`src/rtl/postcode_pkg.sv`:
```
// postcode_pkg: shared definitions for the POST-code pulse link.
//   state_t          - receive/transmit state of the pulse decoder
//   *_DEF            - default timing and sizing constants
//   bit_below()      - which txshift bit is driven on the edge leaving BITn
package postcode_pkg;

    localparam int REFCLK_FREQ_DEF   = 48_000_000;
    localparam int TIMER_MAX_DEF     = 480;        // 10 us at 48 MHz
    localparam int SYNC_STAGES_DEF   = 3;
    localparam int FIFO_DEPTH_DEF    = 16;
    localparam int IGNORE_PULSES_DEF = 4;

    // BIT7..BIT0 are consecutive so the next bit state is state+1,
    // and BIT0+1 lands on IGN.
    typedef enum logic [3:0] {
        S_IDLE   = 4'd0,
        S_P1     = 4'd1,
        S_P2     = 4'd2,
        S_P3     = 4'd3,
        S_INPOLL = 4'd4,
        S_BIT7   = 4'd5,
        S_BIT6   = 4'd6,
        S_BIT5   = 4'd7,
        S_BIT4   = 4'd8,
        S_BIT3   = 4'd9,
        S_BIT2   = 4'd10,
        S_BIT1   = 4'd11,
        S_BIT0   = 4'd12,
        S_IGN    = 4'd13
    } state_t;

    // Edge in BITn answers with txshift[n-1].
    function automatic logic [2:0] bit_below(state_t s);
        logic [2:0] idx;
        idx = 3'd0;
        case (s)
            S_BIT7:  idx = 3'd6;
            S_BIT6:  idx = 3'd5;
            S_BIT5:  idx = 3'd4;
            S_BIT4:  idx = 3'd3;
            S_BIT3:  idx = 3'd2;
            S_BIT2:  idx = 3'd1;
            default: idx = 3'd0;
        endcase
        return idx;
    endfunction

endpackage

```
`src/rtl/post_fifo.sv`:
```
// post_fifo: synchronous FIFO, power-of-two depth.
//   clk, rst     - clock, synchronous active-high reset (empties the FIFO)
//   push, wdata  - write request and data
//   pop, rdata   - read request; rdata is the current head (valid when !empty)
//   count        - occupancy 0..DEPTH
//   full, empty  - status flags
// Pointers carry one extra bit so full and empty are told apart by the MSB.
module post_fifo #(
    parameter int WIDTH = 8,
    parameter int DEPTH = 16
) (
    input  logic                     clk,
    input  logic                     rst,
    input  logic                     push,
    input  logic                     pop,
    input  logic [WIDTH-1:0]         wdata,
    output logic [WIDTH-1:0]         rdata,
    output logic [$clog2(DEPTH):0]   count,
    output logic                     full,
    output logic                     empty
);
    localparam int AW = $clog2(DEPTH);

    logic [WIDTH-1:0] mem [DEPTH];
    logic [AW:0]      wptr;
    logic [AW:0]      rptr;
    logic             wr_en;
    logic             rd_en;

    assign count = wptr - rptr;
    assign empty = (wptr == rptr);
    assign full  = (wptr[AW] != rptr[AW]) && (wptr[AW-1:0] == rptr[AW-1:0]);
    assign rdata = mem[rptr[AW-1:0]];

    // A pop frees the slot being written, so a full FIFO still accepts a
    // push in the same cycle; a pop on empty is simply dropped.
    assign wr_en = push && (!full || pop);
    assign rd_en = pop && !empty;

    always_ff @(posedge clk) begin
        if (rst) begin
            wptr <= '0;
            rptr <= '0;
        end else begin
            if (wr_en) wptr <= wptr + 1'b1;
            if (rd_en) rptr <= rptr + 1'b1;
        end
    end

    always_ff @(posedge clk) begin
        if (wr_en) mem[wptr[AW-1:0]] <= wdata;
    end

endmodule

```
`src/rtl/postcode_fifo.sv`:
```
// postcode_fifo: POST-code pulse link between a target and a host.
//   refclk          - single clock
//   rst             - synchronous active-high reset
//   testreq         - async pulse train from the target
//   testack         - acknowledge back to the target (combinational)
//   rx_data/valid/ready - target->host bytes (FIFO head)
//   tx_data/valid/ready - host->target bytes (FIFO tail)
//   rx_count/tx_count   - FIFO occupancies
//   frame_err       - one-cycle pulse when a poll aborts a partial byte
// A burst of pulses ends after TIMER_MAX quiet ticks. 1 pulse = bit 1,
// 2 pulses = bit 0, 3 pulses = poll, 4 pulses = request a byte from the
// host which is then clocked out on testack one bit per further pulse.
module postcode_fifo
    import postcode_pkg::*;
#(
    parameter int REFCLK_FREQ   = REFCLK_FREQ_DEF,
    parameter int TIMER_MAX     = TIMER_MAX_DEF,
    parameter int SYNC_STAGES   = SYNC_STAGES_DEF,
    parameter int RX_DEPTH      = FIFO_DEPTH_DEF,
    parameter int TX_DEPTH      = FIFO_DEPTH_DEF,
    parameter int IGNORE_PULSES = IGNORE_PULSES_DEF
) (
    input  logic                        refclk,
    input  logic                        rst,
    input  logic                        testreq,
    output logic                        testack,
    output logic [7:0]                  rx_data,
    output logic                        rx_valid,
    input  logic                        rx_ready,
    input  logic [7:0]                  tx_data,
    input  logic                        tx_valid,
    output logic                        tx_ready,
    output logic [$clog2(RX_DEPTH):0]   rx_count,
    output logic [$clog2(TX_DEPTH):0]   tx_count,
    output logic                        frame_err
);
    localparam int             TW       = $clog2(TIMER_MAX + 2);
    localparam logic [TW-1:0]  T_SAT    = TW'(TIMER_MAX + 1);
    localparam logic [TW-1:0]  T_END    = TW'(TIMER_MAX);
    localparam logic [2:0]     IGN_LAST = 3'(IGNORE_PULSES);

    if (SYNC_STAGES < 2 || SYNC_STAGES > 4 || IGNORE_PULSES < 0 ||
        IGNORE_PULSES > 7 || REFCLK_FREQ <= 0) begin : g_param_err
        $error("postcode_fifo: parameter out of range");
    end

    logic [SYNC_STAGES-1:0] sync;
    logic [TW-1:0]          timer;
    logic                   pulse_edge;
    logic                   burst_end;
    state_t                 state;
    logic                   ack_int;
    logic [2:0]             bit_cnt;
    logic [2:0]             ign_cnt;
    logic [7:0]             rxshift;
    logic [7:0]             txshift;
    logic [7:0]             tx_head;
    logic                   rx_push;
    logic                   rx_full;
    logic                   rx_empty;
    logic                   tx_full;
    logic                   tx_empty;
    logic                   poll_fire;
    logic                   tx_take;

    // ---------------- synchroniser, edge and burst timer ----------------
    always_ff @(posedge refclk) begin
        if (rst) sync <= '0;
        else     sync <= {sync[SYNC_STAGES-2:0], testreq};
    end

    assign pulse_edge = sync[SYNC_STAGES-2] && !sync[SYNC_STAGES-1];

    // Saturates one past TIMER_MAX so burst_end is a single-cycle event.
    always_ff @(posedge refclk) begin
        if (rst)                     timer <= T_SAT;
        else if (sync[SYNC_STAGES-2]) timer <= '0;
        else if (timer != T_SAT)     timer <= timer + TW'(1);
    end

    assign burst_end = (timer == T_END);

    // testack follows the synchronised pulse so the target only sees an
    // answer that was computed for this very pulse.
    assign testack   = testreq && ack_int && sync[SYNC_STAGES-1] && !rst;
    assign frame_err = pulse_edge && !burst_end && (state == S_P2) &&
                       (bit_cnt != 3'd0) && !rst;

    // Edges that offer the host's next byte; a byte is taken only if one waits.
    assign poll_fire = pulse_edge && !burst_end &&
                       ((state == S_P3) ||
                        (state == S_INPOLL && !ack_int) ||
                        (state == S_IGN && ign_cnt == IGN_LAST));
    assign tx_take   = poll_fire && !tx_empty;

    // ---------------- pulse decoder ----------------
    always_ff @(posedge refclk) begin
        if (rst) begin
            state   <= S_IDLE;
            ack_int <= 1'b0;
            bit_cnt <= 3'd0;
            ign_cnt <= 3'd0;
            rxshift <= 8'h00;
            txshift <= 8'h00;
            rx_push <= 1'b0;
        end else begin
            rx_push <= 1'b0;
            if (burst_end) begin
                state <= S_IDLE;
                if (state == S_P1 || state == S_P2) begin
                    rxshift <= {rxshift[6:0], state == S_P1};
                    bit_cnt <= bit_cnt + 3'd1;
                    if (bit_cnt == 3'd7) rx_push <= 1'b1;
                end
            end else begin
                case (state)
                    S_IDLE: if (pulse_edge) begin
                        state   <= S_P1;
                        ack_int <= 1'b1;
                    end
                    S_P1: if (pulse_edge) begin
                        state   <= S_P2;
                        ack_int <= 1'b1;
                    end
                    S_P2: if (pulse_edge) begin
                        state   <= S_P3;
                        ack_int <= !rx_full;
                        bit_cnt <= 3'd0;
                    end
                    S_P3: if (pulse_edge) begin
                        state   <= S_INPOLL;
                        ack_int <= !tx_empty;
                        if (tx_take) txshift <= tx_head;
                    end
                    S_INPOLL: if (pulse_edge) begin
                        if (ack_int) begin
                            state   <= S_BIT7;
                            ack_int <= txshift[7];
                        end else begin
                            ack_int <= !tx_empty;
                            if (tx_take) txshift <= tx_head;
                        end
                    end
                    S_BIT7, S_BIT6, S_BIT5, S_BIT4, S_BIT3, S_BIT2, S_BIT1:
                        if (pulse_edge) begin
                            ack_int <= txshift[bit_below(state)];
                            state   <= state_t'(state + 4'd1);
                        end
                    S_BIT0: if (pulse_edge) begin
                        state   <= S_IGN;
                        ack_int <= 1'b0;
                        ign_cnt <= 3'd0;
                    end
                    S_IGN: if (pulse_edge) begin
                        if (ign_cnt == IGN_LAST) begin
                            state   <= S_INPOLL;
                            ack_int <= !tx_empty;
                            if (tx_take) txshift <= tx_head;
                        end else begin
                            ign_cnt <= ign_cnt + 3'd1;
                            ack_int <= 1'b0;
                        end
                    end
                    default: begin
                        state   <= S_IDLE;
                        ack_int <= 1'b0;
                    end
                endcase
            end
        end
    end

    // ---------------- FIFOs ----------------
    post_fifo #(.WIDTH(8), .DEPTH(RX_DEPTH)) u_rx_fifo (
        .clk   (refclk),
        .rst   (rst),
        .push  (rx_push),
        .pop   (rx_ready),
        .wdata (rxshift),
        .rdata (rx_data),
        .count (rx_count),
        .full  (rx_full),
        .empty (rx_empty)
    );

    post_fifo #(.WIDTH(8), .DEPTH(TX_DEPTH)) u_tx_fifo (
        .clk   (refclk),
        .rst   (rst),
        .push  (tx_valid && tx_ready),
        .pop   (tx_take),
        .wdata (tx_data),
        .rdata (tx_head),
        .count (tx_count),
        .full  (tx_full),
        .empty (tx_empty)
    );

    assign rx_valid = !rx_empty;
    assign tx_ready = !tx_full;

endmodule

```
`config.mk`:
```
export PLATFORM = asap7
export DESIGN_NAME = postcode_fifo
export DESIGN_NICKNAME = d
export VERILOG_FILES = /design/src/rtl/postcode_pkg.sv /design/src/rtl/post_fifo.sv /design/src/rtl/postcode_fifo.sv
export SDC_FILE = /design/constraint.sdc
export NUM_CORES = 1
export LEC_CHECK = 0
export BUFFER_PORTS_ARGS = -buffer_cell BUFx2_ASAP7_75t_R
export CAP_MARGIN = 10
export CORE_UTILIZATION = 57
export CORNER = TC
export CTS_CLUSTER_SIZE = 8
export DETAILED_ROUTE_END_ITERATION = 12
export PLACE_DENSITY = 0.75
export SKIP_LAST_GASP = 1
export SYNTH_ARGS = -nofsm -noshare
export SYNTH_HDL_FRONTEND = slang
export SYNTH_SLANG_ARGS = --single-unit
```
`constraint.sdc`:
```
# times in ps, capacitances in fF
create_clock -name refclk -period 346 [get_ports refclk]
set_input_delay 17.3 -clock refclk [delete_from_list [all_inputs] [get_ports refclk]]
set_output_delay 17.3 -clock refclk [all_outputs]
set_load 0.5 [all_outputs]
```
# --- Word level (Yosys, flattened, before mapping) ---
# Memory sizes are Yosys's and may differ from the RTL's. A register that Yosys moved wholly into a read port is not among the register bits.
# Cells that the tools add are included.
word_totals:
  in_bits: 13
  ram_bits: 256
  word_cells: 169
  memories: 2
  regBits: 60
  out_inout_bits: 22
memory_table:
  columns: ["memory", "words", "width", "read_ports", "rd_clocked_by_memory_dff", "wr", "line", "rtl"]
  rows:
  - ["u_rx_fifo.mem", 16, 8, 1, 1, 1, "post_fifo.sv:24", "logic [WIDTH-1:0] mem [DEPTH];"]
  - ["u_tx_fifo.mem", 16, 8, 1, 1, 1, "post_fifo.sv:24", null]
op_classes:
  addsub: 10
  n_bitwise: 2
  n_lt_le_gt_ge: 1
  eq_ne: 37
  mux: 53
  reduce_logical: 50
op_table:
  columns: ["cell", "count"]
  rows:
  - ["$mux W4", 14]
  - ["$mux W8", 6]
  - ["$pmux W4 S8", 1]
  - ["$mux W3", 10]
  - ["$eq A4 B4 Y1 const B", 6]
  - ["$pmux W8 S3", 1]
  - ["$ne A2 B2 Y1 const B", 11]
  - ["$add A5 B1 Y5 const B", 4]
  - ["$logic_and A1 B1 Y1", 19]
  - ["$mux W9", 2]
  - ["$pmux W3 S6", 1]
  - ["$eq A4 B3 Y1 const B", 4]
  - ["$mux W1", 15]
  - ["$eq A5 B5 Y1", 2]
  - ["$reduce_and A10 Y1", 1]
  - ["$sub A5 B5 Y5", 2]
  - ["$add A9 B1 Y9 const B", 1]
  - ["$eq A9 B9 Y1 const B", 1]
  - ["$ne A9 B9 Y1 const B", 1]
  - ["$eq A4 B2 Y1 const B", 2]
  - ["$eq A4 B4 Y1", 2]
  - ["$logic_not A1 Y1", 8]
  - ["$reduce_and A8 Y1", 1]
  - ["$reduce_bool A2 Y1", 4]
  - ["21 further kinds", 34]

# --- Logic depth before layout (Yosys ltp) ---
# Gate-level depths: netlist of run 1.
depth:
  ltp_word: 10
  ltp_mapped: 11
  mapped_depth_nobuf: 7

# --- Modules after synthesis ---
# Synthesis of run 1 repeated with hierarchy kept, for this count alone.
hier_totals:
  cells_unflattened: 1847
  hier_area_um2: 242.597
modules_own_cells:
  columns: ["mod", "area_each_um2", "n_inst", "seq_area_each_um2", "cells_each"]
  rows:
  - ["post_fifo", 105.268, 2, 41.407, 796]
  - ["postcode_fifo", 32.061, 1, 11.664, 255]

# --- Least setup slack after synthesis of run 1 ---
# Ideal clock, no wire load.
synth_path:
  path_type: "register -> register"
  startpoint: "reg u_rx_fifo.rptr[2]"
  endpoint: "mem u_rx_fifo.mem[11][6]"
  n_path_buf: 2
  required_time_ps: 328.5
  t_arrival_ps: 330.0
  setup_time_ps: 17.5
  setup_slack_ps: -1.5
  path_stages_with_launch: 9
  synth_period_minus_slack_ps: 347.5
  cell_sequence: "DFFHQNx1 BUFx2 XOR2x2 OR5x1 OAI21x1 NOR2x2 BUFx6f NAND2x1 OA21x2"
synth_via:
  elab_chain_len: 7
synth_rtl:
  columns: ["item", "line", "rtl"]
  rows:
  - ["start, declared", "post_fifo.sv:26", "logic [AW:0] rptr;"]
  - ["start signal, assigned", "post_fifo.sv:46", "if (rd_en) rptr <= rptr + 1'b1;"]
  - ["$eq A4 B4 Y1", "post_fifo.sv:32", "assign full = (wptr[AW] != rptr[AW]) && (wptr[AW-1:0] == rptr[AW-1:0]);"]
  - ["$logic_and A1 B1 Y1", "post_fifo.sv:32", null]
  - ["$logic_not A1 Y1", "post_fifo.sv:37", "assign wr_en = push && (!full || pop);"]
  - ["$logic_or A1 B1 Y1", "post_fifo.sv:37", null]
  - ["$logic_and A1 B1 Y1", "post_fifo.sv:37", null]
  - ["$mux W1", "post_fifo.sv:51", "if (wr_en) mem[wptr[AW-1:0]] <= wdata;"]
  - ["$mux W1 (implied by the code)", "post_fifo.sv:51", null]
  - ["end, declared", "post_fifo.sv:24", null]
# No other way between the ends.

==> results.txt, run 1 <==
The post-synthesis share of cell area spent on and, or, nand and nor gates came out at 25.3%. Measured against its own limit, the worst slew margin works out to 39.7%. The average cell area after synthesis came out at 0.127 µm². The number of standard cells after synthesis is 1856. The fraction of the mapped netlist area in adder cells came out at 0.542%.

The remaining antenna violation count after routing came out at 0. The net count reported at finish came out at 1942. The number of hold violations in the final report came out at 0. The compound-gate portion of the synthesized area came out at 22.5%.

The post-route fraction of the period consumed by the critical path came out at 114%. Counting I/O delays and the setup requirement, the final critical path takes 394 ps. The all-layer global routing usage is 11.4%. The clock root buffer master is BUFx4_ASAP7_75t_R. The proportion of synthesized chip area in sequential cells came out at 39.9%.

The maximum level of the CTS H-tree is 2. The highest ir drop seen on vdd came out at 3350 µV. The worst hold path class is in -> reg. For this run, the share of the core covered by cells in the final layout is 61.9%. The number of global-route vias before repair was 15200. For this configuration, the core starts out at a cell density of 57.5%. The final-report max-slew violation count is 0.

The first global-routing pass estimated 7590 µm of wire. The number of vias after detailed routing is 16500. The count of max-cap constraint violations is 0.

The floorplan die height is 22.4 µm. For the worst setup path, the data required time is 329 ps. For flop-to-flop paths, the worst setup slack is -7 ps. The maximum buffer depth of the clock tree is 3. The clock reaches the later pin of the worst-skew pair after 102 ps. The global placer's final weighted congestion is 0.574.

The post-synth design cell area came out at 237 µm². The layout overhead on the synthesized area is 7.61%. The worst setup path is captured at an output pin. The total wire length came out at 4820 µm. The detailed router finished its first iteration with 352 violations. The power density normalized to cell area came out at 9490 mW/mm². The tightest hold path in the finished design has a slack of 6.53 ps. Setup violations remaining at the end of the flow were counted as 13.

The synthesis warning total is 1. Static timing analysis puts the maximum clock frequency at 2540 MHz. After detailed routing, the average wire length per cell comes to 2.30 µm.

Setup repair after global routing could not meet its margin everywhere. Synthesis inferred 324 register bits. The area occupied by registers is 94.6 µm². The setup skew after layout came out at 8.15 ps.

The number of diodes is 0. STA classifies the critical path startpoint as a register. Along the worst path, the maximum fanout reaches 4. The startpoint identified for the worst register-to-register timing path is u_tx_fifo.rptr[0]$_SDFFE_PP0P_. The data arrival time of the critical path came out at 376 ps.

The final critical-path setup slack is -47.5 ps. In the layout the commonest cells are 321 x DFFHQNx1_ASAP7_75t_R, 253 x NAND2x1_ASAP7_75t_R, 178 x INVx1_ASAP7_75t_R, 142 x OA211x2_ASAP7_75t_R, 124 x OA21x2_ASAP7_75t_R. The number of detailed-routing iterations run before antenna repair is 4.

The number of fillers in the final layout is 2052. The total number of clock tree sinks came out at 324. The run finished, with violations left. By startpoint and endpoint, the worst setup path is classified as reg -> out. TritonCTS created 46 clock buffers. The startpoint identified for the worst hold timing path is tx_data[1]. The maximum number of pins on one net before global-route repair is 92. TritonCTS built the clock tree. The transition time at the pin with the least slew margin is 193 ps. The checks that failed: setup timing. The distinct cell type count of the synthesized netlist is 39. Counting every net in the synthesized netlist gives 1874. The synthesized-area fraction occupied by xor and xnor cells came out at 1.97%.

The clock transition at the registers of the reported paths is 14 ps. The total congestion overflow is 0. The number of vias per cell came out at 7.87. After floorplanning, the core was sized to cover 411 µm².

The count of buffers inserted at the top-level ports came out at 34. The placed wire-length estimate came out at 2930 µm. Leaving out fill and tap cells, the most frequent cell in the layout is DFFHQNx1_ASAP7_75t_R. The overall die area came out at 500 µm².

The leakage power summed over all cells came out at 267 nW. The combined area of the multi-input logic cells is 119 µm². By area, the combinational part of the netlist is dominated by simple AND/OR/NAND/NOR gates.

For this run, design rule violations remaining after detail routing come to 0. The ratio of cells with drive above 1 in the final layout came out at 32.2%. The I/O pin count came out at 35. The worst setup slack before clock tree synthesis is -9.07 ps.

The chip width is 22.4 µm. The number of cell rows is 75.
[synth_stat cells, drive strengths merged]
cell type / count / area, µm²
DFFHQN: 324 / 94.5
NAND2: 253 / 22.2
INV: 183 / 8.03
BUF: 176 / 15.0
OA211: 142 / 16.6
OA21: 124 / 12.7
AO21: 104 / 9.10
AND4: 101 / 10.3
AOI21: 93 / 10.8
NOR2: 80 / 7.17
OR3: 72 / 6.30
AND3: 52 / 4.55
AND2: 28 / 2.51
OR4: 21 / 2.14
OR2: 17 / 1.49
OAI21: 16 / 1.87
XNOR2: 15 / 2.42
XOR2: 14 / 2.25
OR5: 13 / 1.52
AND5: 5 / 1.11
FA: 5 / 1.02
NOR3: 4 / 0.642
OAI22: 3 / 0.437
AO31: 2 / 0.467
AOI211: 2 / 0.350
MAJ: 2 / 0.262
OA31: 2 / 0.437
AO221: 1 / 0.146
AO22: 1 / 0.131
OA22: 1 / 0.146
[kinds of logic (layout without fill, tap and decap cells)]
kind of cell,Yosys count,after routing
compound gates,491,491
flops,324,324
simple gates,646,647
xor+xnor,29,29
fa+ha+maj,7,7
buf+inv,359,445
[worst max-delay path, cell delays in order (launching register included)]
cell and delay [ps]:
DFFHQNx3_ASAP7_75t_R 66, BUFx6f_ASAP7_75t_R 25, BUFx6f_ASAP7_75t_R 22, BUFx3_ASAP7_75t_R 20
NAND2x1_ASAP7_75t_R 8, OA211x2_ASAP7_75t_R 38, OR3x1_ASAP7_75t_R 33, AND3x1_ASAP7_75t_R 20
AO21x1_ASAP7_75t_R 22, BUFx2_ASAP7_75t_R 19
[registers in the layout, summed over array words and instances, names as in the netlist, named ones only]
register / cells
u_rx_fifo.rptr: 5
ign_cnt: 3
rxshift: 8
u_tx_fifo.mem: 128
rx_push: 1
txshift: 8
timer: 9
ack_int: 1
bit_cnt: 3
u_rx_fifo.mem: 128
sync: 3
state: 4
u_tx_fifo.rptr: 5
u_tx_fifo.wptr: 5
u_rx_fifo.wptr: 5
[where the power goes]
group	internal (mW)	total (mW)	switching [mW]
logic	0.157	0.264	0.108
clock network	0.486	0.875	0.389
registers	1.22	1.28	0.0556
total	1.86	2.42	0.552
[layer usage]
metal | vias up | global-route usage [%] | routed length [µm]
M1 | 6426 | - | -
M6 | 0 | 0 | 0
M7 | - | 0 | 0
M2 | 8941 | 29.0 | 1890
M3 | 994 | 22.1 | 2250
M5 | 2 | 2.15 | 96
M4 | 113 | 2.72 | 583
[worst paths after layout]
path	endpoint	depth (start not counted)
worst min-delay path	u_tx_fifo.mem[1][1]$_DFFE_PP_	4
worst min register to register	sync[1]$_SDFF_PP0_	1
worst max-delay path	rx_data[5]	9
worst max register to register	u_tx_fifo.mem[0][2]$_DFFE_PP_	9
[repair_timing]
item | in CTS | in global routing
pin swaps | 18 | 18
endpoints found under the setup margin | 37 | 93
endpoints found under the hold margin | 167 | 0
hold buffers | 42 | 0
gates resized for setup | 36 | 18
setup buffers | 30 | 17
cloned | 7 | 3
[through the flow]
| step | setup TNS (ps) | cells | total power [mW] | instance area, µm² |
|---|---|---|---|---|
| after floorplan | 0 | 1856 | 1.52 | 237 |
| after global placement | -76.2 | 1927 | 1.55 | 234 |
| after detailed placement | -159 | 1927 | 1.55 | 234 |
| after CTS | -489 | 2073 | 2.42 | 252 |
| after global routing | -776 | 2093 | 2.48 | 255 |
| final | -432 | 2093 | 2.42 | 255 |
[area by class of cell]
cell class              count  share of cell area [%]
clock buffers              65                    3.60
clock inverters             2                  0.0573
inverters                 183                    3.18
multi-input cells        1174                    46.9
flip-flops and latches    324                    37.1
well taps                 150                    1.72
repair buffers            195                    7.38
Note: power is estimated with default switching activity, not from simulation.
==> run 2: changes to the inputs <==
Settings changed: CORE_UTILIZATION 57 to 60.
Clock period 346 ps to 445 ps, I/O delays scaled along.
==> run 2 against run 1 <==
  * The run now ends clean
  * Setup slack better by 63 ps
  * Sequential power down 22%
  * Cell count down 4.6%
  * Critical path type unchanged
  * Largest cell class unchanged
==> results.txt, run 2 (synthesis gave the netlist of run 1 again) <==
The worst hold path passes through 4 cells. The transition time at the pin with the least slew margin came out at 200 ps. The number of cell rows is 73. Setup repair after global routing left no endpoint under its margin. The worst setup slack before clock tree synthesis is 74.4 ps.

The number of vias per cell is 8.05. The cell family with the largest share of critical-path delay is buffers and inverters. The worst hold path belongs to the class in -> reg. The buffers plus inverters on the worst setup path is 3. The number of fillers in the final layout came out at 2040. The pre-antenna-repair detailed-routing pass consisted of 4 iterations.

The average wire per cell in the routed design came out at 2.32 µm. The count of buffers inserted at the top-level ports is 34. The data arrival time of the critical path is 408 ps. Summed over all cells, the static leakage comes to 241 nW. For this design the ratio of total power to cell area is 7740 mW/mm². The die covers 478 µm². At the worst endpoint, the required time is 423 ps. The total number of clock tree sinks is 324.

The total of endpoints with negative setup slack in the final report came out at 0. Setup slack closes at 15.2 ps. The maximum level of the CTS H-tree came out at 2. The placed wire-length estimate came out at 2910 µm. After detailed routing, the total wire length is 4640 µm. The setup skew after layout is 7.82 ps. 0 antenna diodes ended up in the layout. The all-layer global routing usage came out at 11.6%. The clock transition at the registers of the reported paths is 15 ps. The root buffer cell chosen for the clock tree is BUFx4_ASAP7_75t_R. Across all layers, the routed design uses 16100 vias. In the layout the commonest cells are 322 x DFFHQNx1_ASAP7_75t_R, 252 x NAND2x1_ASAP7_75t_R, 182 x INVx1_ASAP7_75t_R, 142 x OA211x2_ASAP7_75t_R, 124 x OA21x2_ASAP7_75t_R.

The maximum buffer depth of the clock tree is 3. The clock reaches the later pin of the worst-skew pair after 103 ps. The floorplan die height came out at 21.9 µm. The nature of the critical path endpoint is an output pin. The path depth of the worst reg2reg path is 7. The global placer's final weighted congestion came out at 0.573. The biggest fanout along the worst timing path is 25.

The classification of the worst setup path is reg -> out. The remaining antenna violation count after routing is 0. The critical path goes through INVx1, BUFx3, OAI21x1, AO21x1, AO21x1, AO21x1, BUFx2.

The detailed-routed wire length on M3 is 2110 µm. The most numerous cell type found on the critical path is AO21x1_ASAP7_75t_R. The first-pass GRT wire length is 7330 µm. Measured against its own limit, the worst slew margin works out to 37.6%.

The ratio of cells with drive above 1 in the final layout is 28.5%. The number of hold violations in the final report is 0. The delay contributed by the slowest stage of the critical path came out at 79 ps.

TritonCTS built the clock tree. Entering global routing, the biggest net connects 55 pins. For this block, the initial DRC count from the detailed router was 340.

The number of global-route vias before repair is 14300. The design draws 1.89 mW. The flow ran to the end, and the final reports show no timing, DRC or antenna violations. The total DRC errors in the routed layout is 0. At the end of the flow, the number of nets in the layout was 1849.

In the finished design, the share of the clock period the worst path needs comes to 96.6%. The highest ir drop seen on vdd is 2660 µV. The initial utilization of the core area, before any placement, comes to 60.6%.

The count of max-cap constraint violations came out at 0. The number of clock buffers inserted by TritonCTS came out at 46. Summed over all nets, wire length on M4 after detailed routing comes to 546 µm. After routing, the total negative slack on setup checks comes to 0 ps. Once layout is complete, the utilization of the core stands at 62.4%.

The I/O pin count came out at 35. The final-report max-slew violation count is 0. The highest achievable clock rate came out at 2330 MHz. The most frequent standard cell in the layout excluding fill and tap cells is DFFHQNx1_ASAP7_75t_R.

The chip width is 21.9 µm. The M2 wire length is 1870 µm. Counting I/O delays and the setup requirement, the final critical path takes 430 ps. The startpoint kind of the worst setup timing path is a register. The slowest cell on the critical path is INVx1_ASAP7_75t_R. The number of logic stages on the critical path including buffering came out at 7. The total congestion overflow is 0. The core region is 391 µm². The layout overhead on the synthesized area came out at 3.03%.
[run 2: cell count changes in the layout (fill, tap and decap cells not counted), sizes merged]
| cell | previous run | this run |
|---|---|---|
| BUF | 260 | 171 |
| INV | 185 | 183 |
| NAND2 | 254 | 253 |
[run 2: path summary, 6_finish.rpt]
kind | slack (ps) | from | endpoint
worst max-delay path | 15 | register | rx_data[3]
worst min-delay path | 8 | tx_data[4] | u_tx_fifo.mem[4][4]$_DFFE_PP_
worst max register to register | 74 | u_tx_fifo.rptr[0]$_SDFFE_PP0P_ | u_tx_fifo.mem[15][7]$_DFFE_PP_
worst min register to register | 49 | sync[0]$_SDFF_PP0_ | sync[1]$_SDFF_PP0_
[run 2: cell type report]
type	instances	area, µm²	area share, %
multi-input cells	1173	119	48.8
flip-flops and latches	324	94.5	38.8
inverters	183	8.03	3.30
well taps	146	4.26	1.75
clock buffers	68	9.64	3.95
repair buffers	103	8.22	3.37
[run 2: repair_timing]
item	CTS	global route
endpoints found under the setup margin	0	8
hold endpoints to repair	150	4
resized for setup	0	2
hold buffers	29	1
setup buffers	0	6
[run 2: tightest hold or removal path, cell delays in order]
cell,delay [ps]
BUFx2_ASAP7_75t_R,15
BUFx2_ASAP7_75t_R,18
BUFx2_ASAP7_75t_R,38
AO21x1_ASAP7_75t_R,31
[run 2: metal layers]
metal / part of all wire [%] / global-route usage (%) / vias to the layer above
M7: 0 / 0 / -
M6: 0 / 0 / 0
M5: 2.3 / 2.44 / 0
M4: 12 / 2.96 / 106
M3: 46 / 21.6 / 973
M2: 40 / 29.8 / 8749
M1: - / - / 6240
[run 2: report_power, final]
group / switching (mW) / internal (mW) / leakage, nW / total [mW]
Combinational: 0.0802 / 0.115 / 158 / 0.195
Sequential: 0.0446 / 0.949 / 70.6 / 0.994
Clock: 0.303 / 0.395 / 12.5 / 0.698
[run 2: through the flow]
step,cell area (µm²),std cells,hold slack (ps)
2_1_floorplan,237,1856,28.3
3_3_place_gp,231,1893,46.9
3_5_place_dp,231,1893,47.2
4_1_cts,243,1990,0.940
5_1_grt,244,1997,1.69
6_report,244,1997,8.41
